The PDK used here is IHP SG13G2 with a modified .lib file: the timing, capacitance and power values were changed, while the .lef, .gds and wire RC files are unchanged. All results below are for the modified .lib, and differ from what the original PDK gives.

**src/rtl/fifo_pkg.sv**
```systemverilog
// Shared definitions for the FIFO pointer/flag controller.
// Holds the controller state encoding, default geometry and threshold values,
// and a helper that turns an address width into a FIFO depth.
package fifo_pkg;

  localparam int unsigned ADDR_W_DEF = 8;
  localparam int unsigned DEPTH_DEF  = 2 ** ADDR_W_DEF;
  localparam int unsigned AF_LVL_DEF = 252;
  localparam int unsigned AE_LVL_DEF = 4;

  typedef enum logic [1:0] {
    S_EMPTY = 2'd0,
    S_PART  = 2'd1,
    S_FULL  = 2'd2,
    S_FLUSH = 2'd3
  } state_t;

  // Depth of a FIFO addressed by aw bits.
  function automatic int unsigned depth_of(input int unsigned aw);
    return 2 ** aw;
  endfunction

endpackage

```
**src/rtl/fifo_ptr.sv**
```systemverilog
// Wrapping FIFO address pointer.
// Ports:
//   clk_i   clock
//   clr_i   asynchronous active-high clear
//   ce_i    advance the pointer by one (wraps modulo 2**ADDR_W)
//   sclr_i  synchronous clear, takes priority over ce_i
//   ptr_o   current pointer value
module fifo_ptr
  import fifo_pkg::*;
#(
  parameter int unsigned ADDR_W = ADDR_W_DEF
) (
  input  logic              clk_i,
  input  logic              clr_i,
  input  logic              ce_i,
  input  logic              sclr_i,
  output logic [ADDR_W-1:0] ptr_o
);

  logic [ADDR_W-1:0] ptr_q;
  logic [ADDR_W-1:0] ptr_d;

  // Next pointer: clear beats advance; natural overflow gives the wrap.
  always_comb begin
    ptr_d = ptr_q;
    if (sclr_i) begin
      ptr_d = '0;
    end else if (ce_i) begin
      ptr_d = ptr_q + ADDR_W'(1);
    end
  end

  always_ff @(posedge clk_i or posedge clr_i) begin
    if (clr_i) begin
      ptr_q <= '0;
    end else begin
      ptr_q <= ptr_d;
    end
  end

  assign ptr_o = ptr_q;

endmodule

```
**src/rtl/fifo_ctrl.sv**
```systemverilog
// Pointer and flag controller for the FIFO_mix buffer.
// Gates producer/consumer requests into RAM strobes, steps the write/read
// pointers and keeps occupancy plus full/empty/almost/sticky-error flags.
// Ports:
//   CLK, CLR            clock, asynchronous active-high reset
//   WR_REQ, RD_REQ      producer / consumer requests
//   FLUSH               synchronous flush pulse (beats every request)
//   ERR_CLR             clears OVF/UDF (a same-cycle set wins)
//   WR_EN, RD_EN        accepted write/read strobes (combinational)
//   WR_ADDR, RD_ADDR    current pointers
//   LEVEL               occupancy 0..2**ADDR_W
//   FULL, EMPTY, AFULL, AEMPTY, OVF, UDF   registered flags
module fifo_ctrl
  import fifo_pkg::*;
#(
  parameter int unsigned ADDR_W = ADDR_W_DEF,
  parameter int unsigned AF_LVL = AF_LVL_DEF,
  parameter int unsigned AE_LVL = AE_LVL_DEF
) (
  input  logic              CLK,
  input  logic              CLR,
  input  logic              WR_REQ,
  input  logic              RD_REQ,
  input  logic              FLUSH,
  input  logic              ERR_CLR,
  output logic              WR_EN,
  output logic              RD_EN,
  output logic [ADDR_W-1:0] WR_ADDR,
  output logic [ADDR_W-1:0] RD_ADDR,
  output logic [ADDR_W:0]   LEVEL,
  output logic              FULL,
  output logic              EMPTY,
  output logic              AFULL,
  output logic              AEMPTY,
  output logic              OVF,
  output logic              UDF
);

  localparam int unsigned LVL_W = ADDR_W + 1;
  localparam int unsigned DEPTH = depth_of(ADDR_W);

  state_t           state_q, state_d;
  logic [LVL_W-1:0] level_q, level_d;
  logic             full_q, full_d;
  logic             empty_q, empty_d;
  logic             afull_q, afull_d;
  logic             aempty_q, aempty_d;
  logic             ovf_q, ovf_d;
  logic             udf_q, udf_d;
  logic             in_flush_c;
  logic             wr_en_c;
  logic             rd_en_c;

  // Strobes come from registered flags, so no request can fall through.
  assign in_flush_c = (state_q == S_FLUSH);
  assign wr_en_c    = WR_REQ & ~full_q  & ~FLUSH & ~in_flush_c;
  assign rd_en_c    = RD_REQ & ~empty_q & ~FLUSH & ~in_flush_c;

  // Next state, occupancy and flags; full/empty follow LEVEL, never pointers.
  always_comb begin
    state_d = state_q;
    level_d = level_q;

    if (FLUSH) begin
      state_d = S_FLUSH;
      level_d = '0;
    end else begin
      case (state_q)
        S_FLUSH: begin
          state_d = S_EMPTY;
          level_d = '0;
        end
        default: begin
          case ({wr_en_c, rd_en_c})
            2'b10:   level_d = level_q + LVL_W'(1);
            2'b01:   level_d = level_q - LVL_W'(1);
            default: level_d = level_q;
          endcase
          if (level_d == '0) begin
            state_d = S_EMPTY;
          end else if (level_d == LVL_W'(DEPTH)) begin
            state_d = S_FULL;
          end else begin
            state_d = S_PART;
          end
        end
      endcase
    end

    full_d   = (state_d == S_FULL);
    empty_d  = (state_d == S_EMPTY) || (state_d == S_FLUSH);
    afull_d  = (level_d >= LVL_W'(AF_LVL));
    aempty_d = (level_d <= LVL_W'(AE_LVL));

    // Requests dropped by a flush never count as errors.
    ovf_d = (WR_REQ & full_q & ~FLUSH) | (ovf_q & ~ERR_CLR);
    udf_d = (RD_REQ & empty_q & ~FLUSH & ~in_flush_c) | (udf_q & ~ERR_CLR);
  end

  always_ff @(posedge CLK or posedge CLR) begin
    if (CLR) begin
      state_q  <= S_EMPTY;
      level_q  <= '0;
      full_q   <= 1'b0;
      empty_q  <= 1'b1;
      afull_q  <= 1'b0;
      aempty_q <= 1'b1;
      ovf_q    <= 1'b0;
      udf_q    <= 1'b0;
    end else begin
      state_q  <= state_d;
      level_q  <= level_d;
      full_q   <= full_d;
      empty_q  <= empty_d;
      afull_q  <= afull_d;
      aempty_q <= aempty_d;
      ovf_q    <= ovf_d;
      udf_q    <= udf_d;
    end
  end

  fifo_ptr #(.ADDR_W(ADDR_W)) u_wr_ptr (
    .clk_i  (CLK),
    .clr_i  (CLR),
    .ce_i   (wr_en_c),
    .sclr_i (FLUSH),
    .ptr_o  (WR_ADDR)
  );

  fifo_ptr #(.ADDR_W(ADDR_W)) u_rd_ptr (
    .clk_i  (CLK),
    .clr_i  (CLR),
    .ce_i   (rd_en_c),
    .sclr_i (FLUSH),
    .ptr_o  (RD_ADDR)
  );

  assign WR_EN  = wr_en_c;
  assign RD_EN  = rd_en_c;
  assign LEVEL  = level_q;
  assign FULL   = full_q;
  assign EMPTY  = empty_q;
  assign AFULL  = afull_q;
  assign AEMPTY = aempty_q;
  assign OVF    = ovf_q;
  assign UDF    = udf_q;

endmodule

```
**config.mk**
```make
export PLATFORM = ihp-sg13g2
export DESIGN_NAME = fifo_ctrl
export DESIGN_NICKNAME = d
export VERILOG_FILES = /design/src/rtl/fifo_pkg.sv /design/src/rtl/fifo_ptr.sv /design/src/rtl/fifo_ctrl.sv
export SDC_FILE = /design/constraint.sdc
export NUM_CORES = 1
export LEC_CHECK = 0
export BUFFER_PORTS_ARGS = -buffer_cell sg13g2_buf_4
export CAP_MARGIN = 15
export CORE_MARGIN = 20
export CORE_UTILIZATION = 55
export DETAILED_ROUTE_END_ITERATION = 6
export LIB_FILES = /design/modified/sg13g2_stdcell_typ_1p20V_25C.lib
export MAX_ROUTING_LAYER = Metal4
export PLACE_DENSITY = 0.8
export RECOVER_POWER = 100
export SLEW_MARGIN = 5
export SYNTH_ARGS = -nofsm -noshare
export SYNTH_HDL_FRONTEND = slang
export SYNTH_SLANG_ARGS = --single-unit
```
**constraint.sdc**
```tcl
create_clock -name CLK -period 2.5 [get_ports CLK]
set_input_delay 0.5 -clock CLK [delete_from_list [all_inputs] [get_ports CLK]]
set_output_delay 0.5 -clock CLK [all_outputs]
set_load 0.03 [all_outputs]
```
**ihp-sg13g2_excerpts/config.mk**
```make
# Excerpt of ihp-sg13g2/config.mk
# A value set with ?= is a default, which the design's own settings replace.
export DONT_USE_CELLS += \
sg13g2_lgcp_1 \
sg13g2_sighold \
sg13g2_slgcp_1 \
sg13g2_dfrbp_2
export CORE_MARGIN ?= 17.5
export PLACE_DENSITY ?= 0.65
export MIN_ROUTING_LAYER    ?= Metal2
export MAX_ROUTING_LAYER    ?= Metal5
```
**ihp-sg13g2_excerpts/tech.lef**
```lef
# Excerpt of ihp-sg13g2/lef/sg13g2_tech.lef
LAYER Metal1
  TYPE ROUTING ;
  DIRECTION HORIZONTAL ;
  PITCH 0.42 ;
  WIDTH 0.16 ;
END Metal1
LAYER Metal2
  TYPE ROUTING ;
  DIRECTION VERTICAL ;
  PITCH 0.48 ;
  WIDTH 0.20 ;
END Metal2
LAYER Metal3
  TYPE ROUTING ;
  DIRECTION HORIZONTAL ;
  PITCH 0.42 ;
  WIDTH 0.20 ;
END Metal3
LAYER Metal4
  TYPE ROUTING ;
  DIRECTION VERTICAL ;
  PITCH 0.48 ;
  WIDTH 0.20 ;
END Metal4
LAYER Metal5
  TYPE ROUTING ;
  DIRECTION HORIZONTAL ;
  PITCH 0.42 ;
  WIDTH 0.20 ;
END Metal5
# Excerpt of ihp-sg13g2/lef/sg13g2_stdcell.lef
SITE CoreSite
  CLASS CORE ;
  SIZE 0.48 BY 3.78 ;
END CoreSite
```
**ihp-sg13g2_excerpts/setRC.tcl**
```tcl
# Excerpt of ihp-sg13g2/setRC.tcl
# Resistance in kohm and capacitance in pF, per um of wire. Final timing uses extracted values instead.
set_layer_rc -layer Metal2 -resistance 2.53519E-03 -capacitance 1.69121E-04
set_layer_rc -layer Metal3 -resistance 1.54329E-03 -capacitance 1.82832E-04
set_layer_rc -layer Metal4 -resistance 6.31424E-04 -capacitance 1.66454E-04
set_layer_rc -layer Metal5 -resistance 6.84051E-04 -capacitance 8.57431E-05
set_wire_rc -signal -resistance 2.07259E-03 -capacitance 1.73072E-04
set_wire_rc -clock -resistance 2.48603E-03 -capacitance 1.44812E-04
```
**ihp-sg13g2_excerpts/modified/cells.lib**
```liberty
/* modified .lib (not the original values) */
/* Excerpt of the modified library that the flow read. Cells: for some kinds of gate, the type with
   the most total area after synthesis of the first run. Some cells of the worst setup path after
   synthesis of the first run are included. Some of that path's arcs have their delay table, with
   only the index points near the path's slews and loads. Where several tables fit an arc's edges,
   the slowest sets its delay; tables that set no delay on this path are left out. Further tables
   are examples, with their first few index points only. Everything else is left out. */
/* /design/modified/sg13g2_stdcell_typ_1p20V_25C.lib (modified) */
library (sg13g2_stdcell_typ_1p20V_25C) {
  delay_model : table_lookup;
  capacitive_load_unit (1,pf);
  leakage_power_unit : "1pW";
  time_unit : "1ns";
  voltage_unit : "1V";
  nom_voltage : 1.2;
  power_lut_template (POWER_7x7ds1) {
    variable_1 : input_transition_time;
    variable_2 : total_output_net_capacitance;
  }
  lu_table_template (TIMING_DELAY_7x7ds1) {
    variable_1 : input_net_transition;
    variable_2 : total_output_net_capacitance;
  }
  power_lut_template (passive_POWER_7x1ds1) {
    variable_1 : input_transition_time;
  }
  cell (sg13g2_a21o_1) {
    area : 12.7008;
    pin (X) {
      direction : "output";
      function : "((A1*A2)+B1)";
      timing () {
        related_pin : "B1";
        timing_sense : positive_unate;
        timing_type : combinational;
        when : "(A1 * !A2)";
        cell_fall (TIMING_DELAY_7x7ds1) {
          index_1 ("0.0186, 0.0966");
          index_2 ("0.001, 0.0234");
          values ( \
            "0.0730136, 0.12535", \
            "0.0992655, 0.151903" \
          );
        }
      }
    }
    pin (A1) {
      direction : "input";
      capacitance : 0.00288063;
      rise_capacitance : 0.00287258;
      fall_capacitance : 0.0028887;
    }
    pin (A2) {
      direction : "input";
      capacitance : 0.00297578;
      rise_capacitance : 0.00302247;
      fall_capacitance : 0.00292908;
    }
    pin (B1) {
      direction : "input";
      capacitance : 0.00278953;
      rise_capacitance : 0.00285772;
      fall_capacitance : 0.00272135;
    }
  }
  cell (sg13g2_a21oi_1) {
    area : 9.072;
    cell_leakage_power : 156.833;
    pin (Y) {
      direction : "output";
      function : "!((A1*A2)+B1)";
    }
    pin (A1) {
      direction : "input";
      capacitance : 0.00319476;
      rise_capacitance : 0.00316508;
      fall_capacitance : 0.00322444;
    }
    pin (A2) {
      direction : "input";
      capacitance : 0.00323246;
      rise_capacitance : 0.00328157;
      fall_capacitance : 0.00318335;
    }
    pin (B1) {
      direction : "input";
      capacitance : 0.00305099;
      rise_capacitance : 0.00312573;
      fall_capacitance : 0.00297626;
    }
  }
  cell (sg13g2_and4_1) {
    area : 14.5152;
    cell_leakage_power : 296.223;
    pin (X) {
      direction : "output";
      function : "(A*B*C*D)";
      timing () {
        related_pin : "A";
        timing_sense : positive_unate;
        timing_type : combinational;
        cell_rise (TIMING_DELAY_7x7ds1) {
          index_1 ("0.0186, 0.0966, 0.174");
          index_2 ("0.001, 0.0234");
          values ( \
            "0.0944399, 0.163219", \
            "0.119404, 0.188753", \
            "0.139793, 0.209903" \
          );
        }
      }
    }
    pin (A) {
      direction : "input";
      capacitance : 0.00338877;
      rise_capacitance : 0.00336965;
      fall_capacitance : 0.00340789;
    }
    pin (B) {
      direction : "input";
      capacitance : 0.00356898;
      rise_capacitance : 0.00361827;
      fall_capacitance : 0.00351967;
    }
    pin (C) {
      direction : "input";
      capacitance : 0.0035624;
      rise_capacitance : 0.00362501;
      fall_capacitance : 0.0034998;
    }
    pin (D) {
      direction : "input";
      capacitance : 0.00357378;
      rise_capacitance : 0.00364989;
      fall_capacitance : 0.00349767;
    }
  }
  cell (sg13g2_buf_1) {
    area : 7.2576;
    cell_leakage_power : 294.546;
    pin (X) {
      direction : "output";
      function : "A";
      timing () {
        related_pin : "A";
        timing_sense : positive_unate;
        timing_type : combinational;
        cell_fall (TIMING_DELAY_7x7ds1) {
          index_1 ("0.0186, 0.0966");
          index_2 ("0.001, 0.0234, 0.039");
          values ( \
            "0.0548062, 0.112207, 0.148485", \
            "0.0889006, 0.147821, 0.184168" \
          );
        }
      }
    }
    pin (A) {
      direction : "input";
      capacitance : 0.00298767;
      rise_capacitance : 0.0030264;
      fall_capacitance : 0.00294895;
    }
  }
  cell (sg13g2_buf_4) {
    area : 14.5152;
    pin (X) {
      direction : "output";
      function : "A";
      timing () {
        related_pin : "A";
        timing_sense : positive_unate;
        timing_type : combinational;
        cell_fall (TIMING_DELAY_7x7ds1) {
          index_1 ("0.0186, 0.0966, 0.174");
          index_2 ("0.001, 0.0936, 0.156");
          values ( \
            "0.0649424, 0.131712, 0.168541", \
            "0.103839, 0.171657, 0.20865", \
            "0.129506, 0.199494, 0.236453" \
          );
        }
      }
    }
    pin (A) {
      direction : "input";
      capacitance : 0.00488684;
      rise_capacitance : 0.00509414;
      fall_capacitance : 0.00467955;
    }
  }
  cell (sg13g2_buf_8) {
    area : 23.5872;
    pin (X) {
      direction : "output";
      function : "A";
      timing () {
        related_pin : "A";
        timing_sense : positive_unate;
        timing_type : combinational;
        cell_fall (TIMING_DELAY_7x7ds1) {
          index_1 ("0.0186, 0.0966");
          index_2 ("0.001, 0.1872");
          values ( \
            "0.0655624, 0.133727", \
            "0.104206, 0.173629" \
          );
        }
      }
    }
    pin (A) {
      direction : "input";
      capacitance : 0.0113068;
      rise_capacitance : 0.0114957;
      fall_capacitance : 0.011118;
    }
  }
  cell (sg13g2_dfrbpq_1) {
    area : 48.9888;
    cell_leakage_power : 1199.71;
    pin (Q) {
      direction : "output";
      function : "IQ";
      timing () {
        related_pin : "CLK";
        timing_sense : non_unate;
        timing_type : rising_edge;
        cell_rise (TIMING_DELAY_7x7ds1) {
          index_1 ("0.0186, 0.0966, 0.174");
          index_2 ("0.001, 0.0234, 0.039");
          values ( \
            "0.154749, 0.21934, 0.262223", \
            "0.191944, 0.257105, 0.300103", \
            "0.217356, 0.282398, 0.325384" \
          );
        }
      }
    }
    pin (CLK) {
      direction : "input";
      capacitance : 0.00398834;
      rise_capacitance : 0.00427586;
      fall_capacitance : 0.00365289;
      internal_power () {
        rise_power (passive_POWER_7x1ds1) {
          index_1 ("0.0186, 0.0966");
          values ( \
            "0.0118201, 0.0114067" \
          );
        }
      }
    }
    pin (D) {
      direction : "input";
      capacitance : 0.00204425;
      rise_capacitance : 0.00202972;
      fall_capacitance : 0.0020588;
    }
    pin (RESET_B) {
      direction : "input";
      capacitance : 0.00732479;
      rise_capacitance : 0.00733909;
      fall_capacitance : 0.00731287;
    }
    ff (IQ,IQN) {
      clear : "RESET_B'";
      clocked_on : "CLK";
      next_state : "D";
    }
  }
  cell (sg13g2_inv_1) {
    area : 5.4432;
    cell_leakage_power : 101.435;
    pin (Y) {
      direction : "output";
      function : "!(A)";
      timing () {
        related_pin : "A";
        timing_sense : negative_unate;
        timing_type : combinational;
        cell_rise (TIMING_DELAY_7x7ds1) {
          index_1 ("0.0186, 0.0966");
          index_2 ("0.001, 0.0234");
          values ( \
            "0.0195365, 0.0806521", \
            "0.0378417, 0.12101" \
          );
        }
      }
    }
    pin (A) {
      direction : "input";
      capacitance : 0.00321154;
      rise_capacitance : 0.0032695;
      fall_capacitance : 0.0031536;
    }
  }
  cell (sg13g2_mux2_1) {
    area : 18.144;
    cell_leakage_power : 554.263;
    pin (X) {
      direction : "output";
      function : "(!S*A0)+(S*A1)";
      timing () {
        related_pin : "A0";
        timing_sense : positive_unate;
        timing_type : combinational;
        cell_rise (TIMING_DELAY_7x7ds1) {
          index_1 ("0.0186, 0.0966");
          index_2 ("0.001, 0.0234");
          values ( \
            "0.0769849, 0.1458", \
            "0.111591, 0.18073" \
          );
        }
      }
    }
    pin (A0) {
      direction : "input";
      capacitance : 0.00386496;
      rise_capacitance : 0.00392398;
      fall_capacitance : 0.00380593;
    }
    pin (A1) {
      direction : "input";
      capacitance : 0.00400961;
      rise_capacitance : 0.00406839;
      fall_capacitance : 0.00395082;
    }
    pin (S) {
      direction : "input";
      capacitance : 0.00701993;
      rise_capacitance : 0.00708426;
      fall_capacitance : 0.0069556;
    }
  }
  cell (sg13g2_nand3_1) {
    area : 9.072;
    cell_leakage_power : 163.907;
    pin (Y) {
      direction : "output";
      function : "!(A*B*C)";
      timing () {
        related_pin : "A";
        timing_sense : negative_unate;
        timing_type : combinational;
        cell_rise (TIMING_DELAY_7x7ds1) {
          index_1 ("0.0186, 0.0966, 0.174");
          index_2 ("0.001, 0.0234");
          values ( \
            "0.0194701, 0.0679343", \
            "0.0374636, 0.1006", \
            "0.0463923, 0.126557" \
          );
        }
      }
    }
    pin (A) {
      direction : "input";
      capacitance : 0.00299496;
      rise_capacitance : 0.00303237;
      fall_capacitance : 0.00295755;
    }
    pin (B) {
      direction : "input";
      capacitance : 0.00312987;
      rise_capacitance : 0.00323951;
      fall_capacitance : 0.00302023;
    }
    pin (C) {
      direction : "input";
      capacitance : 0.00309834;
      rise_capacitance : 0.00322426;
      fall_capacitance : 0.00297241;
    }
  }
  cell (sg13g2_nor2_1) {
    area : 7.2576;
    cell_leakage_power : 155.896;
    pin (Y) {
      direction : "output";
      function : "!(A+B)";
      timing () {
        related_pin : "A";
        timing_sense : negative_unate;
        timing_type : combinational;
        cell_rise (TIMING_DELAY_7x7ds1) {
          index_1 ("0.0186, 0.0966, 0.174, 0.3294");
          index_2 ("0.0234, 0.039");
          values ( \
            "0.210959, 0.320489", \
            "0.248929, 0.358828", \
            "0.282059, 0.39336", \
            "0.340336, 0.459465" \
          );
        }
      }
      internal_power () {
        related_pin : "B";
        rise_power (POWER_7x7ds1) {
          index_1 ("0.0186, 0.0966, 0.174");
          index_2 ("0.001, 0.0234");
          values ( \
            "0.00186792, 0.00221729", \
            "0.00179816, 0.00200548", \
            "0.00192702, 0.00198698" \
          );
        }
      }
    }
    pin (A) {
      direction : "input";
      capacitance : 0.00413532;
      rise_capacitance : 0.00409656;
      fall_capacitance : 0.00417408;
    }
    pin (B) {
      direction : "input";
      capacitance : 0.00396992;
      rise_capacitance : 0.00407017;
      fall_capacitance : 0.00386966;
    }
  }
  cell (sg13g2_o21ai_1) {
    area : 9.072;
    cell_leakage_power : 173.497;
    pin (Y) {
      direction : "output";
      function : "!((A1+A2)*B1)";
      timing () {
        related_pin : "A1";
        timing_sense : negative_unate;
        timing_type : combinational;
        cell_rise (TIMING_DELAY_7x7ds1) {
          index_1 ("0.0186, 0.0966");
          index_2 ("0.001, 0.0234");
          values ( \
            "0.0828835, 0.277297", \
            "0.118232, 0.31748" \
          );
        }
      }
    }
    pin (A1) {
      direction : "input";
      capacitance : 0.00397843;
      rise_capacitance : 0.00408773;
      fall_capacitance : 0.00386913;
    }
    pin (A2) {
      direction : "input";
      capacitance : 0.00394191;
      rise_capacitance : 0.0041625;
      fall_capacitance : 0.00372132;
    }
    pin (B1) {
      direction : "input";
      capacitance : 0.00378736;
      rise_capacitance : 0.00389355;
      fall_capacitance : 0.00368118;
    }
  }
  cell (sg13g2_or3_1) {
    area : 12.7008;
    cell_leakage_power : 167.035;
    pin (X) {
      direction : "output";
      function : "(A+B+C)";
      timing () {
        related_pin : "A";
        timing_sense : positive_unate;
        timing_type : combinational;
        cell_rise (TIMING_DELAY_7x7ds1) {
          index_1 ("0.0186, 0.0966");
          index_2 ("0.001, 0.0234, 0.039");
          values ( \
            "0.0748854, 0.153349, 0.204052", \
            "0.122313, 0.201233, 0.251891" \
          );
        }
      }
    }
    pin (A) {
      direction : "input";
      capacitance : 0.00329467;
      rise_capacitance : 0.00330811;
      fall_capacitance : 0.00328125;
    }
    pin (B) {
      direction : "input";
      capacitance : 0.00321009;
      rise_capacitance : 0.00325676;
      fall_capacitance : 0.00316342;
    }
    pin (C) {
      direction : "input";
      capacitance : 0.00305191;
      rise_capacitance : 0.00317423;
      fall_capacitance : 0.00292961;
    }
  }
  cell (sg13g2_xnor2_1) {
    area : 14.5152;
    cell_leakage_power : 251.249;
    pin (Y) {
      direction : "output";
      function : "!(A^B)";
      timing () {
        related_pin : "A";
        timing_sense : non_unate;
        timing_type : combinational;
        cell_rise (TIMING_DELAY_7x7ds1) {
          index_1 ("0.0186, 0.0966, 0.174");
          index_2 ("0.001, 0.0234");
          values ( \
            "0.0451488, 0.154724", \
            "0.0680084, 0.181424", \
            "0.0822092, 0.204485" \
          );
        }
      }
      internal_power () {
        related_pin : "B";
        rise_power (POWER_7x7ds1) {
          index_1 ("0.0186, 0.0966");
          index_2 ("0.001, 0.0234");
          values ( \
            "0.00620463, 0.00617885", \
            "0.00594163, 0.00606459" \
          );
        }
      }
    }
    pin (A) {
      direction : "input";
      capacitance : 0.00545314;
      rise_capacitance : 0.00548533;
      fall_capacitance : 0.00542094;
    }
    pin (B) {
      direction : "input";
      capacitance : 0.00493566;
      rise_capacitance : 0.00495632;
      fall_capacitance : 0.004915;
    }
  }
}
```
The following results are with the modified .lib, not the original.
=== After elaboration in Yosys (flattened, before gate mapping) ===
Cells that the tools add are included.

* Bits in registers: 33
* Input bits: 6
* Logic and storage cells: 60

* $add $sub $neg: 4
* $lt $le $gt $ge: 2
* Eq/ne operators: 6
* Multiplexer cells: 13
* Bitwise logic cells: 20
* Reductions and logical operators: 5

{| class="wikitable"
|+ Operators by type and width
! kind !! count
|-
| 9-bit two-way mux || 4
|-
| 8-bit two-way mux || 4
|-
| 9-bit case mux with 2 select lines || 1
|-
| 8-bit by 1-bit adder with 8-bit output (second input constant) || 2
|-
| 1-bit AND || 13
|-
| 9-bit by 1-bit adder with 9-bit output (second input constant) || 1
|-
| 9-bit equality test (second input constant) || 1
|-
| 9-bit by 8-bit >= comparator with 1-bit output (second input constant) || 1
|-
| 9-bit by 3-bit less-or-equal comparator with 1-bit output (second input constant) || 1
|-
| 9-bit zero test || 1
|-
| 9-bit by 1-bit subtractor with 9-bit output (second input constant) || 1
|-
| 2-bit equality test (second input constant) || 4
|-
| 2-bit two-way mux || 4
|-
| 1-bit NOT || 5
|-
| 2-bit nonzero test || 2
|-
| 2-bit by 1-bit equality test with 1-bit output (second input constant) || 1
|-
| 2-bit zero test || 1
|-
| 1-bit bitwise OR || 2
|-
| 1-bit logical OR || 1
|}

=== Logic depth before layout (Yosys ltp) ===
Gate-level depths: netlist of the first run.

* Depth in word-level cells: 15
* Gate-level depth with buffers: 8

=== Cells and area by module ===
A second synthesis of the first run with hierarchy kept.

* Cells, all modules: 218
* Area, all modules: 3488.8 µm²

{| class="wikitable"
|+ By module, submodules not included
! module !! times used !! cells each !! area an instance (µm²) !! seq. area each (µm²)
|-
| fifo_ctrl || 1 || 144 || 2124.4 || 832.8
|-
| fifo_ptr || 2 || 37 || 682.2 || 391.9
|}

=== Worst setup path after synthesis of the first run ===
Ideal clock, no wire load.

* Path type: input-to-output
* From: in FLUSH
* To: out WR_EN
* Data arrival time: 1214 ps
* Required time: 2000 ps
* Slack: 786 ps
* Stages on the path: 5
* Path buffers: 3
* Cells stage by stage: buf_8 > a21o_1 > buf_4 > buf_1 > nor2_1

* Word-level cells in the longest chain between the ends: 3

{| class="wikitable"
|+ Ends and longest elaborated chain
! item !! RTL line !! RTL
|-
| from (decl) || fifo_ctrl.sv:24 || <nowiki>input logic FLUSH,</nowiki>
|-
| 1-bit NOT || fifo_ctrl.sv:56 || <nowiki>assign wr_en_c = WR_REQ & ~full_q & ~FLUSH & ~in_flush_c;</nowiki>
|-
| 1-bit AND (2 in series) || fifo_ctrl.sv:56 ||
|-
| to (decl) || fifo_ctrl.sv:26 || <nowiki>output logic WR_EN,</nowiki>
|}

Every way passes these cells.

=== Worst setup path after layout of the first run ===
* From: reg level_q[1] (netlist: LEVEL[1])
* To: reg afull_q (netlist: AFULL)

* Word-level cells in the longest chain between the ends: 7
* Elaborated cells on any way between the ends: 8
* Classes of those cells: add/sub (2); order compare (1); mux (5)

{| class="wikitable"
|+ Ends and longest elaborated chain
! item !! RTL line !! RTL
|-
| from (decl) || fifo_ctrl.sv:43 || <nowiki>logic [LVL_W-1:0] level_q, level_d;</nowiki>
|-
| from (signal assigned) || fifo_ctrl.sv:112 || <nowiki>level_q <= level_d;</nowiki>
|-
| 9-bit by 1-bit subtractor with 9-bit output / 9-bit by 1-bit adder with 9-bit output (equally long branches) || fifo_ctrl.sv:76, fifo_ctrl.sv:75 ||
|-
| 9-bit case mux with 2 select lines (*) || fifo_ctrl.sv:74 || <nowiki>case ({wr_en_c, rd_en_c})</nowiki>
|-
| 9-bit two-way mux (*) || fifo_ctrl.sv:68 || <nowiki>case (state_q)</nowiki>
|-
| 9-bit two-way mux (*) || fifo_ctrl.sv:64 || <nowiki>if (FLUSH) begin</nowiki>
|-
| 9-bit two-way mux (*) || fifo_ctrl.sv:68 ||
|-
| 9-bit two-way mux (*) || fifo_ctrl.sv:64 ||
|-
| 9-bit by 8-bit >= comparator with 1-bit output (*) || fifo_ctrl.sv:92 || <nowiki>afull_d = (level_d >= LVL_W'(AF_LVL));</nowiki>
|-
| net afull_d || fifo_ctrl.sv:46 || <nowiki>logic afull_q, afull_d;</nowiki>
|-
| to (signal assigned) || fifo_ctrl.sv:115 || <nowiki>afull_q <= afull_d;</nowiki>
|-
| to (decl) || fifo_ctrl.sv:46 ||
|}

The timed path passes the listed nets; every way through them passes the cells marked *. The select of a mux whose other input is x is not followed.
A chain may end at the register's enable or synchronous reset.

=== Use of the excerpt's cells after synthesis of the first run ===
{| class="wikitable"
|+ Cells by type
! cell type !! count !! total area (µm²)
|-
| dfrbpq_1 || 33 || 1616.6
|-
| nor2_1 || 34 || 246.8
|-
| xnor2_1 || 17 || 246.8
|-
| o21ai_1 || 14 || 127.0
|-
| nand3_1 || 13 || 117.9
|-
| and4_1 || 8 || 116.1
|-
| a21oi_1 || 9 || 81.6
|-
| inv_1 || 12 || 65.3
|-
| or3_1 || 5 || 63.5
|-
| buf_1 || 8 || 58.1
|-
| buf_8 || 1 || 23.6
|-
| mux2_1 || 1 || 18.1
|-
| buf_4 || 1 || 14.5
|-
| a21o_1 || 1 || 12.7
|-
| other types (15) || 59 || 651.1
|-
| total || 216 || 3459.8
|}

=== Slew, load and delay along the worst setup path after synthesis of the first run ===
Ideal clock, no wire load.

* Path type: input-to-output
* Arrival at the input port: 0.5000 ns

{| class="wikitable"
|+ Arcs
! cell type !! pins !! edge in and out !! input slew (ns) !! fanout !! load capacitance (pF) !! cell delay (ns) !! arrival at the output (ns)
|-
| buf_8 || A -> X || fall -> fall || 0.0000 || 10 || 0.0368 || 0.0694 || 0.5694
|-
| a21o_1 || B1 -> X || fall -> fall || 0.0298 || 1 || 0.0047 || 0.0854 || 0.6548
|-
| buf_4 || A -> X || fall -> fall || 0.0264 || 8 || 0.0336 || 0.0924 || 0.7472
|-
| buf_1 || A -> X || fall -> fall || 0.0419 || 10 || 0.0382 || 0.1572 || 0.9043
|-
| nor2_1 || A -> Y || fall -> rise || 0.1288 || 1 || 0.0300 || 0.3094 || 1.2138
|}

* Data arrival time: 1.2138 ns
* Required time: 2.0000 ns
* Slack: 0.7862 ns

The following results are with the modified .lib, not the original.
==> results.md, run 1 <==
* Share of post-route cells with drive strength above 1 at about 6.4%
* #FFs+latches synth at 33
* Largest area contributor in the synthesized netlist: dfrbpq_1
* Rel. slew slack at 69.8%
* Die footprint at 0.0142 mm²
* Nets at 281
* WS Path Type: flop to flop
* RSZ-0062 raised after global routing: no
* Mapped Area at 0.00346 mm²
* Req. time, crit path at approximately 2.6 ns
* Die extent in x at 119 µm
* Placed cell count at 264
* WP data arrival at 2.18 ns
* # diodes at 0
* Gr ovfl total at 0
* Detailed placement HPWL at 5.01 mm
* Htree depth at 3
* TritonCTS Buffers at 9
* Largest net degree at the start of global routing at 9
* Slew Limit Fails at 0
* DR WL Metal4 at 318 µm
* Cell area after layout at 0.00398 mm²
* Hold slack at 0.301 ns
* Vias in the first global route at 1,690
* Warning count from the yosys run at 1
* Synthesized instance count at 216
* Drt drc at 0
* Avg Synthesized Cell Area at around 16 µm²
* Pre-Repair DR Iteration Count at 4
* HP Class: flop to flop
* Post-cts hold buffer count at 0
* Core Box Area at 0.00595 mm²
* Final Wtd Congestion at just over 0.6
* Final setup fails at 0
* Leakage power at around 330 nW
* Avg WL per Cell at 23.3 µm
* Total negative setup slack at 0 ns
* Starting Density at 58.1%
* Final worst-path cycle share at roughly 83%
* Total power at 1.21 mW
* Root Driver: buf_4
* Max-fanout violation count at 0
* Row count at 20
* Maxcap violations at 0
* 1st-iter DRT viols at 150
* Final setup margin at 0.430 ns
* Global-route wire length before repair at 10.5 mm
* Place WS at 0.583 ns
* WL final at around 6.5 mm
* Crit end category: flop
* Clock transition at path regs at 0.05 ns
* Max VDD drop at 2530 µV
* Critical path peak fanout at 7
* Unique cell type count in the Yosys netlist at 29
* Worst Skew at 0.00473 ns
* Die Ht at 119 µm
* Wire length on Metal2 at 3.56 mm
* Final Hold Viols at 0
* Worst Max-Slew Pin Slew at between 0.7 and 0.8 ns
* Longest Clk Path Bufs at 2
* # resized after CTS at 0
* Post-CTS Setup Inserts at 0
* DR vias/cell at 6.01
* Post-synth top area share at 46.7%
* Dominant cells by area after synthesis: dfrbpq_1, nor2_1, xnor2_1
* CTS sink cnt at 33
* Final core occ at 66.9%
* Tmin final at 2.07 ns
* Clock Latency Late Sink at ~0.25 ns
* Synth Flop Type: dfrbpq_1
* CP Launch Type: flop
* Layout Cells excl Fill at 280
* Metal3 wire len at 2.64 mm
* CTS tree: done
* Total power per unit cell area at 305 mW/mm²
* Count leader, synth: nor2_1
* Run status: complete, no violations
* DP Area at 0.00406 mm²
* Antenna Nets Post-Route at 0
* Layout Area Growth over Synthesis at 15.1%
* Via Count at 1,682
* I/O Buffers at 38
* Max frequency at 483 MHz
* Syn nets at around 220
* Filler Cell Count at 317
* Register area share after synthesis at 46.7%
* Gr usage total at about a tenth
* Io pins at 39
* Initial antenna violation count at 0
* Top cells by count, synth: nor2_1, dfrbpq_1, xnor2_1
* Taps Inserted at 0
-- worst max-delay path, cell delays in order (launching register included) --
cell and delay (ns):
dfrbpq_1 0.21, buf_1 0.16, nor4_1 0.65, nor2_1 0.21, o21ai_1 0.18, nand3_1 0.15, or4_1 0.27, o21ai_1 0.12
-- layer usage --
metal / track usage, % / up-vias / share of wire [%]
Metal4: 0 / 0 / 4.9
Metal3: 9.35 / 47 / 41
Metal2: 18.9 / 740 / 55
Metal5: - / - / 0
Metal1: - / 895 / -
-- cells in the final DEF, fill, tap and decap left out, types with 5 or more instances in the layout --
| master | count |
|---|---|
| dfrbpq_1 | 33 |
| a22oi_1 | 6 |
| and2_1 | 7 |
| a21oi_1 | 9 |
| nand3_1 | 13 |
| xnor2_1 | 17 |
| nor2_1 | 34 |
| o21ai_1 | 14 |
| buf_1 | 56 |
| inv_1 | 12 |
| buf_4 | 10 |
| nand2_1 | 10 |
| or3_1 | 5 |
| and4_1 | 8 |
| xor2_1 | 9 |
| buf_2 | 7 |
| nand4_1 | 5 |
| nor4_1 | 6 |
-- where the power goes --
part           switching [mW]  internal [mW]  total (mW)
sequential            0.00837          0.782       0.790
combinational          0.0847         0.0300       0.115
clock                   0.161          0.146       0.308
-- state kept, by name (all words and copies together), names as in the netlist --
signal,cells
u_wr_ptr.ptr_o,8
EMPTY,1
FULL,1
LEVEL,9
AFULL,1
state_q,2
u_rd_ptr.ptr_o,8
OVF,1
UDF,1
AEMPTY,1
-- logic make-up after synthesis --
| kind of cell | after synthesis | share of synthesized area [%] |
|---|---|---|
| AND/OR/NAND/NOR | 103 | 28.5 |
| flip-flops | 33 | 46.7 |
| buffers and inverters | 22 | 4.67 |
| AO/OA/AOI/OAI | 31 | 8.70 |
| multiplexers | 1 | 0.524 |
| XOR/XNOR | 26 | 10.9 |
-- area by class of cell --
class	count	area (µm²)	share of cell area, %
repair buffers	58	435	10.9
inverters	12	65.3	1.64
multi-input cells	161	1670	42.0
clock buffers	16	194	4.87
flip-flops and latches	33	1620	40.6
-- worst paths after layout --
check / start / endpoint / slack (ns) / cells past startpoint
setup / recovery: LEVEL[1] / AFULL / 0.43 / 7
hold / removal: UDF / UDF / 0.30 / 2
setup reg to reg: LEVEL[1] / AFULL / 0.43 / 7
hold reg to reg: UDF / UDF / 0.30 / 2
max in group asynchronous: CLR / OVF / 1.09 / 4
min in group asynchronous: CLR / u_wr_ptr.ptr_o[1] / 0.79 / 2
Power figures use the tool's default switching activity.
==> run 2: changes to the inputs <==
Settings changed: CORE_UTILIZATION 55 to 50, PLACE_DENSITY 0.8 to 0.77.
Clock period 2.5 ns to 1.9 ns, I/O delays scaled along.
The following results are with the modified .lib, not the original.
==> run 2 against run 1 <==
Against the previous run: worst setup slack worse by 0.21 ns; total power is 32% higher; routed wire length is 4.3% higher; core utilization is 5.2 points lower; flip-flop and latch count stayed put; final area is 1.5% higher; cell count is 1.8% higher; critical path depth is 1 lower; via count is 4.2% higher; non-clock buffer count is 5 higher; sequential power is 32% higher; global-route usage is 0.39 points lower; critical path type unchanged; highest routed layer unchanged.
==> results.md, run 2 (synthesized netlist as in run 1, its figures left out) <==
* Run status: complete, no violations (unchanged)
* WS Path Type: flop to flop (unchanged)
* Total power per unit cell area at 395 mW/mm² (was 305 mW/mm²)
* Final Hold Viols at 0 (unchanged)
* # resized after CTS at 0 (unchanged)
* HP Class: flop to flop (unchanged)
* Final setup margin at 0.224 ns (was 0.430 ns)
* DR vias/cell at 6.15 (was 6.01)
* Total negative setup slack at 0 ns (unchanged)
* CTS sink cnt at 33 (unchanged)
* 1st-iter DRT viols at 132 (was 150)
* Root Driver: buf_4 (unchanged)
* Share of post-route cells with drive strength above 1 at 7.37% (was 6.43%)
* RSZ-0062 raised after global routing: no (unchanged)
* Slew Limit Fails at 0 (unchanged)
* CTS tree: done (unchanged)
* Rel. slew slack at 83.7% (was 69.8%)
* Tmin final at 1.68 ns (was 2.07 ns)
* Clock Latency Late Sink at 0.25 ns (about the same)
* Io pins at 39 (unchanged)
* Final setup fails at 0 (unchanged)
* Crit end category: flop (unchanged)
* I/O Buffers at 38 (unchanged)
* Die Ht at 123 µm (was 119 µm)
* Initial antenna violation count at 0 (unchanged)
* Max VDD drop at 4690 µV (was 2530 µV)
* WL final at 6.80 mm (was 6.52 mm)
* Longest Clk Path Bufs at 2 (unchanged)
* Starting Density at 52.8% (was 58.1%)
* Gr ovfl total at 0 (unchanged)
* Final core occ at 61.7% (was 66.9%)
* Core Box Area at 0.00655 mm² (was 0.00595 mm²)
* DP Area at 0.00410 mm² (was 0.00406 mm²)
* Post-cts hold buffer count at 0 (unchanged)
* Drt drc at 0 (unchanged)
* Nets at 286 (was 281)
* Final worst-path cycle share at 88.2% (was 82.8%)
* Die extent in x at 123 µm (was 119 µm)
* Global-route wire length before repair at 10.9 mm (was 10.5 mm)
* Avg WL per Cell at 23.9 µm (was 23.3 µm)
* Most frequent cells in the layout: buf_1, nor2_1, dfrbpq_1 (unchanged)
* Final Wtd Congestion at 0.650 (was 0.604)
* Worst Max-Slew Pin Slew at 0.408 ns (was 0.757 ns)
* Place WS at 0.0970 ns (was 0.583 ns)
* Leakage power at 420 nW (was 334 nW)
* Vias in the first global route at 1,742 (was 1,690)
* Die footprint at 0.0152 mm² (was 0.0142 mm²)
* Pre-Repair DR Iteration Count at 4 (unchanged)
* Gr usage total at 9.01% (was 9.40%)
* Worst Skew at 0.00360 ns (was 0.00473 ns)
* Post-CTS Setup Inserts at 0 (unchanged)
* Area of the multi-input gates at 0.00168 mm² (was 0.00167 mm²)
* Max-fanout violation count at 0 (unchanged)
* Layout Area Growth over Synthesis at 16.9% (was 15.1%)
* Max frequency at 597 MHz (was 483 MHz)
* Filler Cell Count at 366 (was 317)
* Req. time, crit path at 2.01 ns (was 2.61 ns)
* Max reg flops at 9 (unchanged)
* Seq. cell area at 0.00162 mm² (unchanged)
* WP data arrival at 1.79 ns (was 2.18 ns)
* Most common cell after layout, fill and taps aside: buf_1 (unchanged)
* Largest net degree at the start of global routing at 9 (unchanged)
* Row count at 21 (was 20)
* Detailed placement HPWL at 5.42 mm (was 5.01 mm)
* Taps Inserted at 0 (unchanged)
* Critical path peak fanout at 7 (unchanged)
* Htree depth at 3 (unchanged)
* # diodes at 0 (unchanged)
* Antenna Nets Post-Route at 0 (unchanged)
* Cell area after layout at 0.00404 mm² (was 0.00398 mm²)
* Clock transition at path regs at 0.05 ns (about the same)
* TritonCTS Buffers at 9 (unchanged)
* CP Launch Type: flop (unchanged)
* Maxcap violations at 0 (unchanged)
* Via Count at 1,753 (was 1,682)
run 2: cell count changes in the layout (fill, tap and decap cells not counted), sizes merged:
cell / delta
buf: +5
run 2: routing by layer:
| layer | global-route usage [%] | routed length (µm) | vias to the layer above |
|---|---|---|---|
| Metal3 | 9.72 | 2990 | 48 |
| Metal5 | - | 0 | - |
| Metal1 | - | - | 911 |
| Metal4 | 0 | 255 | 0 |
| Metal2 | 17.1 | 3560 | 794 |
run 2: worst max-delay path: stages, from the launching register on:
cell and delay (ns):
dfrbpq_1 0.25, nor4_2 0.42, and4_1 0.28, a21oi_1 0.09, o21ai_1 0.20, nand4_1 0.15, o21ai_1 0.14
run 2: area by class of cell:
type	instances	share of cell area, %
inverters	12	1.62
multi-input cells	161	41.6
flip-flops and latches	33	40.0
clock buffers	16	4.80
repair buffers	63	12.0
run 2: path summary, 6_finish.rpt:
path / from / endpoint / slack [ns] / cells after the start
hold / removal: UDF / UDF / 0.30 / 2
setup reg to reg: LEVEL[3] / state_q[1] / 0.22 / 6
min in group asynchronous: CLR / u_rd_ptr.ptr_o[3] / 0.65 / 2
setup / recovery: LEVEL[3] / state_q[1] / 0.22 / 6
max in group asynchronous: CLR / LEVEL[5] / 0.89 / 3
hold reg to reg: UDF / UDF / 0.30 / 2
run 2: stage by stage:
step,std cells,hold WS [ns],power (mW)
after CTS,285,0.298,1.62
after global placement,269,0.297,1.22
after detailed placement,269,0.297,1.22
final,285,0.301,1.60
after global routing,285,0.293,1.66
after floorplan,216,0.354,1.16
run 2: power by group:
part / switching, mW / internal [mW] / total [mW]
clock network: 0.210 / 0.192 / 0.403
registers: 0.0133 / 1.03 / 1.04
logic: 0.110 / 0.0415 / 0.151
total: 0.334 / 1.26 / 1.60
